`config.mk`:
```
export PLATFORM = asap7
export DESIGN_NAME = fetch_unit
export DESIGN_NICKNAME = d
export VERILOG_FILES = /design/src/rtl/fetch_pkg.sv /design/src/rtl/fetch_fifo.sv /design/src/rtl/fetch_unit.sv
export SDC_FILE = /design/constraint.sdc
export NUM_CORES = 1
export LEC_CHECK = 0
export ABC_AREA = 1
export BUFFER_PORTS_ARGS = -buffer_cell BUFx2_ASAP7_75t_R
export CAP_MARGIN = 20
export CORE_ASPECT_RATIO = 0.75
export CORE_UTILIZATION = 30
export CORNER = WC
export DETAILED_ROUTE_END_ITERATION = 8
export MAX_ROUTING_LAYER = M5
export PLACE_DENSITY = 0.59
export SLEW_MARGIN = 20
export SYNTH_ARGS = -nofsm -noshare
export SYNTH_HDL_FRONTEND = slang
export SYNTH_SLANG_ARGS = --single-unit
```
`constraint.sdc`:
```
# times in ps, capacitances in fF
create_clock -name clk -period 810 [get_ports clk]
set_input_delay 162 -clock clk [delete_from_list [all_inputs] [get_ports clk]]
set_output_delay 162 -clock clk [all_outputs]
set_load 5 [all_outputs]
```
`src/rtl/fetch_pkg.sv`:
```
// -----------------------------------------------------------------------------
// fetch_pkg
// Shared constants and types for the instruction fetch stage.
//   ADDR_W        : PC / ROM address width
//   INST_W        : instruction width
//   RESET_PC      : first fetch address after reset
//   FIFO_DEPTH    : default skid FIFO depth
//   fetch_entry_t : one fetched instruction tagged with its address
// -----------------------------------------------------------------------------
package fetch_pkg;

    localparam int ADDR_W     = 16;
    localparam int INST_W     = 24;
    localparam int FIFO_DEPTH = 2;
    localparam logic [ADDR_W-1:0] RESET_PC = 16'h0000;

    typedef struct packed {
        logic [INST_W-1:0] inst;
        logic [ADDR_W-1:0] pc;
    } fetch_entry_t;

endpackage

```
`src/rtl/fetch_fifo.sv`:
```
// -----------------------------------------------------------------------------
// fetch_fifo
// DEPTH-entry circular buffer of fetch entries sitting between the ROM return
// path and the decode input. The head entry is visible combinationally so the
// core sees an instruction in the same cycle it becomes the oldest entry.
//
// Ports:
//   clk     : clock, all state on rising edge
//   reset   : asynchronous, active-low; clears pointers, count and storage
//   push    : write data_in at the tail
//   pop     : retire the head entry
//   flush   : discard all entries (wins over push/pop)
//   data_in : entry to write
//   count   : number of live entries (0..DEPTH)
//   head    : oldest entry
// -----------------------------------------------------------------------------
module fetch_fifo
    import fetch_pkg::*;
#(
    parameter int  DEPTH   = FIFO_DEPTH,
    parameter type entry_t = fetch_entry_t,
    localparam int CW      = $clog2(DEPTH) + 1
) (
    input  logic          clk,
    input  logic          reset,
    input  logic          push,
    input  logic          pop,
    input  logic          flush,
    input  entry_t        data_in,
    output logic [CW-1:0] count,
    output entry_t        head
);

    localparam int PW = $clog2(DEPTH);

    entry_t        mem_reg [DEPTH];
    logic [PW-1:0] wr_ptr_reg;
    logic [PW-1:0] rd_ptr_reg;
    logic [CW-1:0] count_reg;

    // Pointers and occupancy. DEPTH is a power of two, so the pointers wrap
    // by natural overflow.
    always_ff @(posedge clk or negedge reset) begin
        if (!reset) begin
            wr_ptr_reg <= '0;
            rd_ptr_reg <= '0;
            count_reg  <= '0;
        end else if (flush) begin
            wr_ptr_reg <= '0;
            rd_ptr_reg <= '0;
            count_reg  <= '0;
        end else begin
            if (push) begin
                wr_ptr_reg <= wr_ptr_reg + PW'(1);
            end
            if (pop) begin
                rd_ptr_reg <= rd_ptr_reg + PW'(1);
            end
            // Push and pop together (including on a full FIFO) leave the
            // occupancy unchanged.
            case ({push, pop})
                2'b10:   count_reg <= count_reg + CW'(1);
                2'b01:   count_reg <= count_reg - CW'(1);
                default: count_reg <= count_reg;
            endcase
        end
    end

    // Storage is cleared on reset so the head reads as zero straight away.
    always_ff @(posedge clk or negedge reset) begin
        if (!reset) begin
            for (int i = 0; i < DEPTH; i++) begin
                mem_reg[i] <= '0;
            end
        end else if (push && !flush) begin
            mem_reg[wr_ptr_reg] <= data_in;
        end
    end

    assign count = count_reg;
    assign head  = mem_reg[rd_ptr_reg];

endmodule

```
`src/rtl/fetch_unit.sv`:
```
// -----------------------------------------------------------------------------
// fetch_unit
// Instruction fetch stage between a synchronous instruction ROM and the
// decode input. Generates the PC, drives the ROM address, captures returning
// ROM data into a skid FIFO and presents one PC-tagged instruction per cycle.
// Absorbs decode stalls and flushes on branch/jump redirects.
//
// Ports:
//   clk         : clock, all state on rising edge
//   reset       : asynchronous, active-low
//   stall       : core cannot accept an instruction this cycle
//   redirect    : taken branch/jump; flush and refetch from redirect_pc
//   redirect_pc : redirect target
//   rom_addr    : ROM address, sampled by the ROM at the next rising edge
//   rom_data    : ROM read data, valid the cycle after its address
//   instr       : instruction at the FIFO head
//   instr_pc    : address of instr
//   instr_valid : instr/instr_pc hold a live instruction
// -----------------------------------------------------------------------------
module fetch_unit #(
    parameter int                ADDR_W   = fetch_pkg::ADDR_W,
    parameter int                INST_W   = fetch_pkg::INST_W,
    parameter int                DEPTH    = fetch_pkg::FIFO_DEPTH,
    parameter logic [ADDR_W-1:0] RESET_PC = fetch_pkg::RESET_PC
) (
    input  logic              clk,
    input  logic              reset,
    input  logic              stall,
    input  logic              redirect,
    input  logic [ADDR_W-1:0] redirect_pc,
    output logic [ADDR_W-1:0] rom_addr,
    input  logic [INST_W-1:0] rom_data,
    output logic [INST_W-1:0] instr,
    output logic [ADDR_W-1:0] instr_pc,
    output logic              instr_valid
);

    import fetch_pkg::*;

    // Local entry type so non-default widths still pack correctly.
    typedef struct packed {
        logic [INST_W-1:0] inst;
        logic [ADDR_W-1:0] pc;
    } entry_t;

    localparam int CW = $clog2(DEPTH) + 1;
    // One extra bit so count + inflight cannot overflow before the compare.
    localparam int OW = CW + 1;

    logic [ADDR_W-1:0] pc_reg;
    logic [ADDR_W-1:0] pc_next;
    logic [ADDR_W-1:0] req_pc_reg;
    logic [ADDR_W-1:0] req_pc_next;
    logic              inflight_reg;
    logic              inflight_next;

    logic [CW-1:0]     count;
    entry_t            head;
    entry_t            push_entry;
    logic              pop;
    logic              push;
    logic              issue;
    logic [OW-1:0]     occupancy;

    assign instr_valid = (count != '0);
    assign pop         = instr_valid & ~stall & ~redirect;

    // A ROM return is only kept if no redirect is flushing this cycle.
    assign push        = inflight_reg & ~redirect;
    assign push_entry  = '{inst: rom_data, pc: req_pc_reg};

    // Slots that will be occupied after this edge, counting the request
    // already in flight. Issuing only while this is below DEPTH guarantees a
    // returning word always finds room in the FIFO. pop implies count >= 1,
    // so the subtraction never underflows.
    assign occupancy   = OW'(count) + OW'(inflight_reg) - OW'(pop);
    assign issue       = redirect | (occupancy < OW'(DEPTH));

    // The redirect target goes to the ROM in the same cycle, saving a cycle
    // of redirect penalty.
    assign rom_addr    = redirect ? redirect_pc : pc_reg;

    always_comb begin
        pc_next       = pc_reg;
        req_pc_next   = req_pc_reg;
        inflight_next = 1'b0;
        if (issue) begin
            inflight_next = 1'b1;
            req_pc_next   = rom_addr;
            pc_next       = rom_addr + ADDR_W'(1);   // wraps modulo 2^ADDR_W
        end
    end

    always_ff @(posedge clk or negedge reset) begin
        if (!reset) begin
            pc_reg       <= RESET_PC;
            req_pc_reg   <= '0;
            inflight_reg <= 1'b0;
        end else begin
            pc_reg       <= pc_next;
            req_pc_reg   <= req_pc_next;
            inflight_reg <= inflight_next;
        end
    end

    fetch_fifo #(
        .DEPTH   (DEPTH),
        .entry_t (entry_t)
    ) u_fifo (
        .clk     (clk),
        .reset   (reset),
        .push    (push),
        .pop     (pop),
        .flush   (redirect),
        .data_in (push_entry),
        .count   (count),
        .head    (head)
    );

    assign instr    = head.inst;
    assign instr_pc = head.pc;

endmodule

```
==> metrics.log, run 1 <==
[metrics] count of input and output buffers: 100
[metrics] count of state elements after synthesis: 117
[metrics] highest-count cells in the layout ignoring fill and taps: NOR2x1, DFFASRHQNx1, TIEHIx1, AO21x1, BUFx2
[metrics] overall track demand over capacity in global routing: 0.0763
[metrics] clock latency reported for the late side of the worst-skew pair: 122 ps
[metrics] detailed placement HPWL: 1220 um
[metrics] register area share after synthesis: 0.485
[metrics] detailed-route vias per instance: 6.10
[metrics] pin count of the biggest net entering global routing: 82
[metrics] Die Outline Area: 380 sq um
[metrics] most frequent standard cell in the layout excluding fill and tap cells: NOR2x1
[metrics] Post-Place Worst Slack: 186 ps
[metrics] count of mapped cells out of synthesis: 649
[metrics] endpoint class of the critical path: output port
[metrics] Total Routed Length: 1770 um
[metrics] core outline area: 298 sq um
[metrics] Cell variety after synth: 31
[metrics] TritonCTS Sinks: 117
[metrics] height of the chip: 17.1 um
[metrics] yosys warns: 1
[metrics] share of Yosys cell area claimed by the top area cell type: 0.485
[metrics] cts bufs inserted: 17
[metrics] highest attainable clock frequency: 1440 MHz
[metrics] register clock-pin slew on the reported worst setup and hold paths: 23 ps
[metrics] GPL Wtd Cong: 0.571
[metrics] routed vias: 5964
[metrics] total power divided by cell area: 6910 nW/um^2
[metrics] slew at the pin with the worst max-slew slack: 222 ps
[metrics] Tcrit/Tclk final: 0.857
[metrics] count of H-tree levels built during CTS: 4
[metrics] die outline width: 22.2 um
[metrics] Post-CTS Hold Buffers: 0
[metrics] unrepaired setup endpoints after global routing: no
[metrics] Congestion Overflow GR: 0
[metrics] # resized after CTS: 0
[metrics] post-route DRC violation count: 0
[metrics] Max Fanout on Critical Path: 28
[metrics] area growth from synthesis to final layout: 19.7%
[metrics] worst voltage drop across the vdd grid: 1.73 mV
[metrics] Multi-input gate area: 40.3 sq um
[metrics] layout cell share with drive strength beyond 1: 0.248
[metrics] TritonCTS clock tree: built
[metrics] setup fix buffers added after clock tree synthesis: 0
[metrics] Seq. cell area: 44.4 sq um
[metrics] Startpoint Class: flip-flop
[metrics] final critical delay including setup and external delays: 694 ps
[metrics] number of filler cells placed in the layout: 1486
[metrics] placement row count: 55
[metrics] Clock Path Buffers: 2
[metrics] accumulated negative setup slack: 0 ps
[metrics] first-pass GRT wire length: 2870 um
[metrics] static power due to leakage: 964 nW
[metrics] Worst Skew: 8.46 ps
[metrics] Synth area leader: DFFASRHQNx1
[metrics] number of primary I/O pins: 101
[metrics] root buf cell: BUFx4
[metrics] router iterations before antenna repair: 3
[metrics] class of the worst hold path: primary input to async pin
[metrics] number of endpoints failing setup at the final stage: 0
[metrics] final-stage net count: 898
[metrics] required time of the critical path: 648 ps
[metrics] number of hold-slack violations in the final timing report: 0
[metrics] final slew viol count: 0
[metrics] syn avg cell area: 0.141 sq um
[metrics] Final Util: 0.367
[metrics] run status: complete, no violations
[metrics] post-route ant nets: 0
[metrics] synth top area cells: DFFASRHQNx1, NOR2x1, AO21x1, NAND2x1, OA21x2
[metrics] setup ws final: 116 ps
[metrics] initial drt markers: 124
[metrics] routed length per instance: 1.81 um
[metrics] starting utilization of the core area: 0.307
[metrics] via count of the first global-routing pass: 5588
[metrics] worst path arrival time: 532 ps
[metrics] type of the worst setup path: flip-flop to output port
[metrics] post-route worst hold slack: 50.5 ps
[metrics] summed instance area of the synthesized netlist: 91.5 sq um
[metrics] number of flip-flops under the largest register name: 80
[metrics] Diodes inserted: 0
[metrics] Slew headroom: 0.306
[metrics] Max Cap Viol: 0
power by group:
group	internal, mW	switching, mW	total [mW]
combinational	0.145	0.191	0.337
clock	0.0874	0.0601	0.148
sequential	0.223	0.0496	0.273
worst max-delay path, stage by stage (launching register included):
cell	delay, ps
DFFASRHQNx1	104
INVx3	76
BUFx3	98
NOR2x1	33
AO21x1	39
BUFx2	43
logic make-up after synthesis:
family          synth area share
simple gates               0.235
flops                      0.485
other cells             0.000478
xor+xnor                  0.0110
compound gates             0.194
buf+inv                   0.0749
per-layer routing:
layer,GRT usage,wire (um),vias up
M2,0.148,798,3289
M1,-,-,2339
M5,0.0155,50,0
M7,-,0,-
M3,0.106,791,264
M4,0.0210,130,72
M6,-,0,0
metrics by stage:
stage                     cells  power, mW  cell area (sq um)
final                       977      0.757                110
after floorplan             765      0.548               96.6
after CTS                   977      0.765                110
after global placement      945      0.615                105
after global routing        977      0.789                110
after detailed placement    945      0.616                105
Yosys cell counts:
master,number
OR2x2,4
OAI21x1,22
AO22x1,1
BUFx4f,2
NOR2x1,131
AO21x1,107
NOR3x1,2
TIEHIx1,1
DFFASRHQNx1,117
BUFx2,28
BUFx6f,1
XNOR2x2,1
NOR3x2,1
INVx2,4
NAND3x1,4
AND4x1,1
XOR2x2,2
NAND2x1,61
BUFx12f,3
OAI22x1,3
AND2x2,10
NOR2x2,2
AOI21x1,9
BUFx3,5
OR3x1,3
AND3x1,3
OA21x2,40
INVx1,68
NAND2x2,9
AO32x1,1
XOR2x1,3
worst paths after layout:
kind	start	end	slack [ps]	cells after the start
min reg2reg	pc_reg[8]	pc_reg[8]	88	1
min	reset	u_fifo.mem_reg[62]	50	1
max	u_fifo.rd_ptr_reg	instr[5]	116	5
max reg2reg	u_fifo.count[0]	pc_reg[9]	269	7
min in group clk	rom_data[12]	u_fifo.mem_reg[68]	71	2
max in group asynchronous	reset	u_fifo.mem_reg[41]	571	2
area by class of cell:
class | instances | area share
Tie cell | 117 | 0.0467
Clock inverter | 9 | 0.00745
Clock buffer | 23 | 0.0383
Inverter | 72 | 0.0295
Sequential cell | 117 | 0.405
Tap cell | 110 | 0.0293
Timing Repair Buffer | 109 | 0.0765
Multi-Input combinational cell | 420 | 0.367
(Power assumes the default switching activity.)
==> run 2: changes to the inputs <==
ABC_AREA = default   (was 1)
GPL_TIMING_DRIVEN = 0   (was default)
==> run 2 against run 1 <==
Synthesized cell count decreased by 4.6%; maximum frequency increased by 11%; area after synthesis decreased by 2.8%; wire length increased by 15%; cell count unchanged; clock skew increased by 0.26 ps; largest power group unchanged.
==> metrics.log, run 2 <==
[metrics] number of primary I/O pins: 101 (unchanged)
[metrics] share of Yosys cell area claimed by the top area cell type: 0.499 (+0.0140)
[metrics] post-synthesis async set-or-reset flop share: 1.00 (unchanged)
[metrics] post-route ant nets: 0 (unchanged)
[metrics] Tcrit/Tclk final: 0.772 (-0.0846)
[metrics] count of state elements after synthesis: 117 (unchanged)
[metrics] Diodes inserted: 0 (unchanged)
[metrics] logic gate share of total power: 0.414 (-0.030)
[metrics] run status: complete, no violations
[metrics] yosys warns: 1 (unchanged)
[metrics] starting utilization of the core area: 0.308 (+0.00106)
[metrics] count of H-tree levels built during CTS: 4 (unchanged)
[metrics] clock latency reported for the late side of the worst-skew pair: 124 ps (+2 ps)
[metrics] GPL Wtd Cong: 0.592 (+3.7%)
[metrics] Total Routed Length: 2040 um (+15%)
[metrics] final-stage net count: 900 (+0.22%)
[metrics] total power divided by cell area: 5880 nW/um^2 (-15%)
[metrics] Max Fanout on Critical Path: 10 (-64%)
[metrics] class of the worst hold path: primary input to async pin
[metrics] via count of the first global-routing pass: 5784 (+3.5%)
[metrics] first-pass GRT wire length: 3100 um (+8.3%)
[metrics] worst voltage drop across the vdd grid: 1.61 mV (-6.7%)
[metrics] start point of the critical path: redirect
[metrics] final critical delay including setup and external delays: 626 ps (-68.6 ps)
[metrics] most frequent cell on the critical path: BUFx2
[metrics] most instantiated cells after synthesis: DFFASRHQNx1, NAND2x1, OA21x2, AO21x1, INVx1
[metrics] synth top area cells: DFFASRHQNx1, OA21x2, NAND2x1, AO21x1, NOR2x1
[metrics] Slew headroom: 0.649 (+0.343)
[metrics] post-route DRC violation count: 0 (unchanged)
[metrics] Slowest Stage Delay on Critical Path: 53 ps (-50 ps)
[metrics] type of the worst setup path: primary input to output port
[metrics] Switching Fraction: 0.359 (-0.0376)
[metrics] Clock Path Buffers: 2 (unchanged)
[metrics] unrepaired setup endpoints after global routing: no
[metrics] overall track demand over capacity in global routing: 0.0887 (+0.0124)
[metrics] number of endpoints failing setup at the final stage: 0 (unchanged)
[metrics] endpoint class of the critical path: output port
[metrics] most used flip-flop cell after synthesis: DFFASRHQNx1
[metrics] TritonCTS clock tree: built
[metrics] register clock-pin slew on the reported worst setup and hold paths: 21 ps (about the same)
[metrics] die outline width: 21.9 um (-1.3%)
[metrics] Cell Chain, Critical Path: BUFx2, BUFx6f, BUFx3, BUFx3, NOR2x1, AO21x1, BUFx2, BUFx2
[metrics] highest-count cells in the layout ignoring fill and taps: BUFx2, DFFASRHQNx1, TIEHIx1, NAND2x1, OA21x2
[metrics] top-count cell post-synth: DFFASRHQNx1
[metrics] clock power share: 0.230 (+0.035)
[metrics] core outline area: 289 sq um (-3.1%)
[metrics] static power due to leakage: 998 nW (+3.5%)
[metrics] layout cell share with drive strength beyond 1: 0.376 (+0.128)
[metrics] Die Outline Area: 370 sq um (-2.5%)
[metrics] Startpoint Class: primary input
[metrics] worst flop-to-flop path startpoint: pc_reg[0]
[metrics] # resized after CTS: 0 (unchanged)
[metrics] pin count of the biggest net entering global routing: 53 (-35%)
[metrics] register area share after synthesis: 0.499 (+0.0140)
[metrics] TritonCTS Sinks: 117 (unchanged)
[metrics] slew at the pin with the worst max-slew slack: 112 ps (-110 ps)
[metrics] most frequent standard cell in the layout excluding fill and tap cells: BUFx2
[metrics] worst path arrival time: 464 ps (-69 ps)
[metrics] fraction of power consumed by sequential logic: 0.356 (-0.005)
[metrics] number of hold-slack violations in the final timing report: 0 (unchanged)
[metrics] accumulated negative setup slack: 0 ps (unchanged)
[metrics] Synth area leader: DFFASRHQNx1
[metrics] highest attainable clock frequency: 1600 MHz (+11%)
[metrics] setup ws final: 184 ps (+68.6 ps)
[metrics] cts bufs inserted: 17 (unchanged)
[metrics] root buf cell: BUFx4
[metrics] routed vias: 6226 (+4.4%)
[metrics] Worst Skew: 8.72 ps (+0.261 ps)
[metrics] Final Util: 0.382 (+0.0148)
[metrics] detailed placement HPWL: 1480 um (+21%)
[metrics] internal power summed over all cells: 415 uW (-9.0%)
[metrics] Congestion Overflow GR: 0 (unchanged)
[metrics] placement row count: 54 (-1.8%)
[metrics] Post-CTS Hold Buffers: 0 (unchanged)
[metrics] final slew viol count: 0 (unchanged)
[metrics] Cell variety after synth: 33 (+6.5%)
[metrics] total net switching power: 233 uW (-22%)
[metrics] height of the chip: 16.9 um (-1.2%)
[metrics] area growth from synthesis to final layout: 24.1%
[metrics] CP max stage cell: BUFx3
[metrics] required time of the critical path: 648 ps (about the same)
[metrics] count of input and output buffers: 100 (unchanged)
[metrics] detailed-route vias per instance: 6.37 (+4.4%)
[metrics] syn avg cell area: 0.144 sq um (+1.9%)
[metrics] initial drt markers: 182 (+47%)
[metrics] summed instance area of the synthesized netlist: 88.9 sq um (-2.8%)
[metrics] count of mapped cells out of synthesis: 619 (-4.6%)
[metrics] routed length per instance: 2.08 um (+15%)
[metrics] router iterations before antenna repair: 4 (+1)
[metrics] number of flip-flops under the largest register name: 80 (unchanged)
[metrics] Post-Place Worst Slack: 183 ps (-3.22 ps)
[metrics] Max Cap Viol: 0 (unchanged)
[metrics] setup fix buffers added after clock tree synthesis: 0 (unchanged)
-- run 2: cells by family (layout without fill, tap and decap cells) --
kind of cell | count (synthesis) | count (layout) | share of synthesized area
AND/OR/NAND/NOR | 212 | 212 | 0.214
AO/OA/AOI/OAI | 174 | 174 | 0.199
flip-flops | 117 | 117 | 0.499
buffers and inverters | 104 | 238 | 0.0687
XOR/XNOR | 11 | 11 | 0.0198
other | 1 | 117 | 0.000492
-- run 2: worst paths after layout --
path	endpoint	slack, ps	depth (start not counted)
max	rom_addr[1]	184	8
min	req_pc_reg[13]	42	1
max reg2reg	pc_reg[10]	310	6
min reg2reg	pc_reg[4]	81	1
max in group asynchronous	u_fifo.mem_reg[74]	651	2
min in group clk	u_fifo.mem_reg[75]	70	2
-- run 2: power by group through the flow --
stage / Combinational (mW) / Clock (mW) / Sequential [mW]
2_1_floorplan: 0.216 / 0 / 0.230
3_3_place_gp: 0.269 / 0 / 0.234
3_5_place_dp: 0.271 / 0 / 0.234
4_1_cts: 0.272 / 0.151 / 0.232
5_1_grt: 0.283 / 0.156 / 0.235
6_report: 0.269 / 0.149 / 0.231
-- run 2: critical path: cells and delay by family --
| family | cells | cell delay (ps) |
|---|---|---|
| buf+inv | 6 | 241 |
| compound gates | 1 | 35 |
| simple gates | 1 | 22 |
-- run 2: layout make-up --
cell class | count | area, sq um
clock buffers | 23 | 4.30
repair buffers | 102 | 8.15
tie cells | 117 | 5.12
well taps | 108 | 3.15
inverters | 60 | 2.67
multi-input cells | 397 | 38.4
plain buffers | 44 | 3.44
fillers | 1503 | 179
flip-flops and latches | 117 | 44.4
clock inverters | 9 | 0.802
-- run 2: through the flow --
stage                     instance area [sq um]  power, mW  cells  hold WS, ps
after detailed placement                    105      0.505    945         81.8
after global routing                        110      0.674    977         33.2
after CTS                                   110      0.654    977         38.7
final                                       110      0.649    977         41.8
after floorplan                            94.0      0.446    735         78.0
after global placement                      104      0.503    943         81.7
-- run 2: per-layer routing --
layer  routed length [um]  GRT usage  up-vias
M6                      0          -        0
M7                      0          -        -
M4                    154     0.0295       86
M5                     65     0.0187        0
M1                      -          -     2364
M2                    918      0.166     3525
M3                    898      0.122      251
==> run 3: changes to the inputs <==
clock period = 580 ps   (was 810 ps; I/O delays follow)
==> run 3 against run 2 <==
Via count grew 0.58%; worst setup slack lost 170 ps; sequential share of layout area is essentially flat; critical path type is now flip-flop to output port; wire length is essentially flat.
==> metrics.log, run 3 (synthesis gave the netlist of run 2 again) <==
[metrics] run status: complete, no violations
[metrics] required time of the critical path: 464 ps (-184 ps)
[metrics] number of non-filler instances in the completed layout: 978 (+0.10%)
[metrics] router iterations before antenna repair: 4 (unchanged)
[metrics] height of the chip: 16.9 um (unchanged)
[metrics] worst flop-to-flop path startpoint: pc_reg[0]
[metrics] number of primary I/O pins: 101 (unchanged)
[metrics] Slowest Stage Delay on Critical Path: 84 ps (+30 ps)
[metrics] number of endpoints failing setup at the final stage: 0 (unchanged)
[metrics] routed length per instance: 2.08 um (-0.15%)
[metrics] final-stage net count: 901 (+0.11%)
[metrics] Worst Skew: 8.68 ps (-0.0369 ps)
[metrics] TritonCTS clock tree: built
[metrics] Multi-input gate area: 38.4 sq um (unchanged)
[metrics] post-route ant nets: 0 (unchanged)
[metrics] register clock-pin slew on the reported worst setup and hold paths: 21 ps (about the same)
[metrics] first-pass GRT wire length: 3110 um (about the same)
[metrics] number of hold-slack violations in the final timing report: 0 (unchanged)
[metrics] worst path arrival time: 447 ps (-16 ps)
[metrics] unrepaired setup endpoints after global routing: yes
[metrics] layout cell share with drive strength beyond 1: 0.377 (+0.000717)
[metrics] number of filler cells placed in the layout: 1504 (+0.067%)
[metrics] Cell Chain, Critical Path: BUFx2, BUFx2, NAND2x1, OA21x2, BUFx2
[metrics] via count of the first global-routing pass: 5787 (+0.052%)
[metrics] Die Outline Area: 370 sq um (unchanged)
[metrics] core outline area: 289 sq um (unchanged)
[metrics] number of flip-flops under the largest register name: 80 (unchanged)
[metrics] count of H-tree levels built during CTS: 4 (unchanged)
[metrics] Diodes inserted: 0 (unchanged)
[metrics] Seq. cell area: 44.4 sq um (unchanged)
[metrics] worst flop-to-flop path endpoint: pc_reg[10]
[metrics] final critical delay including setup and external delays: 563 ps
[metrics] TritonCTS Sinks: 117 (unchanged)
[metrics] post-route DRC violation count: 0 (unchanged)
[metrics] overall track demand over capacity in global routing: 0.0887 (unchanged)
[metrics] detailed placement HPWL: 1480 um (unchanged)
[metrics] count of input and output buffers: 100 (unchanged)
[metrics] slew at the pin with the worst max-slew slack: 110 ps (-2.41 ps)
[metrics] CP max stage cell: DFFASRHQNx1
[metrics] static power due to leakage: 999 nW (about the same)
[metrics] endpoint class of the critical path: output port
[metrics] type of the worst setup path: flip-flop to output port
[metrics] instance area after placement: 105 sq um (unchanged)
[metrics] placement row count: 54 (unchanged)
[metrics] detailed-route vias per instance: 6.40 (+0.48%)
[metrics] Cell Count Post-Placement: 945 (unchanged)
[metrics] total power divided by cell area: 8200 nW/um^2 (+40%)
[metrics] depth of the most critical reg-to-reg path: 6 (unchanged)
[metrics] Slew headroom: 0.657 (+0.00754)
[metrics] Clock Path Buffers: 2 (unchanged)
[metrics] worst voltage drop across the vdd grid: 2.25 mV (+40%)
[metrics] initial drt markers: 175 (-3.8%)
[metrics] cts bufs inserted: 17 (unchanged)
[metrics] die outline width: 21.9 um (unchanged)
[metrics] starting utilization of the core area: 0.308 (unchanged)
[metrics] Startpoint Class: flip-flop
[metrics] Max Cap Viol: 0 (unchanged)
[metrics] Max Fanout on Critical Path: 10 (unchanged)
[metrics] area growth from synthesis to final layout: 24.2% (about the same)
[metrics] most frequent cell on the critical path: BUFx2
[metrics] final design area excluding fillers: 110 sq um (about the same)
[metrics] highest attainable clock frequency: 1780 MHz
[metrics] pin count of the biggest net entering global routing: 53 (unchanged)
[metrics] Reg2Reg Setup Slack: 81 ps (-229 ps)
[metrics] clock latency reported for the late side of the worst-skew pair: 124 ps (about the same)
[metrics] final slew viol count: 0 (unchanged)
[metrics] GPL Wtd Cong: 0.592 (unchanged)
[metrics] routed vias: 6262 (+0.58%)
[metrics] # resized after CTS: 0 (unchanged)
[metrics] Tcrit/Tclk final: 0.971
[metrics] highest-count cells in the layout ignoring fill and taps: BUFx2, DFFASRHQNx1, TIEHIx1, NAND2x1, OA21x2
[metrics] Total Routed Length: 2040 um (about the same)
[metrics] most frequent standard cell in the layout excluding fill and tap cells: BUFx2
[metrics] Congestion Overflow GR: 0 (unchanged)
[metrics] root buf cell: BUFx4
[metrics] class of the worst hold path: primary input to async pin
==> run 3: changes by cell type in the layout (fill, tap and decap cells not counted) <==
cell / delta
BUFx2: +1
==> run 3: metrics by stage <==
stage               TNS, ps  power (mW)  hold slack (ps)   util  setup WS (ps)
finish                    0       0.906             20.8  0.382           16.6
global route          -5.95       0.941             13.3  0.382          -1.69
CTS                       0       0.914             18.4  0.382           14.0
detailed placement        0       0.704             81.8  0.364           21.0
global placement          0       0.702             81.7  0.361           19.6
floorplan                 0       0.622             78.0      -           99.4
==> run 3: worst max-delay path by stage <==
stage                       from            to
6_report       u_fifo.rd_ptr_reg   instr_pc[1]
5_1_grt        u_fifo.rd_ptr_reg  instr_pc[15]
4_1_cts        u_fifo.rd_ptr_reg  instr_pc[15]
3_5_place_dp            redirect    pc_reg[12]
3_3_place_gp            redirect    pc_reg[12]
2_1_floorplan           redirect    pc_reg[10]
==> run 3: area by class of cell <==
class,instances,share of cell area
clock inverter,9,0.00726
timing repair buffer,103,0.0744
tap,108,0.0285
clock buffer,23,0.0389
inverter,60,0.0241
sequential,117,0.401
buffer,44,0.0311
multi-input combinational,397,0.348
tie,117,0.0463
==> run 3: worst max-delay path: cells and delay by family (launching register included) <==
kind / cells / cell delay, ps
AND/OR/NAND/NOR: 1 / 35
AO/OA/AOI/OAI: 1 / 41
flip-flops: 1 / 84
buffers and inverters: 3 / 164
==> run 3: layer usage <==
layer,wire [um],part of all wire,track usage
M4,159,0.078,0.0296
M6,0,0,-
M3,900,0.44,0.122
M5,65,0.032,0.0187
M2,910,0.45,0.166
M7,0,0,-
==> run 3: timing repair <==
item,4_1_cts,5_1_grt
hold endpoints to repair,24,0
hold buffers,1,0
setup buffers,0,0
endpoints found under the setup margin,0,4
==> run 3: power breakdown <==
group          switching (mW)  total [mW]  internal [mW]
logic                   0.199       0.375          0.176
registers              0.0439       0.323          0.279
clock network          0.0828       0.208          0.125
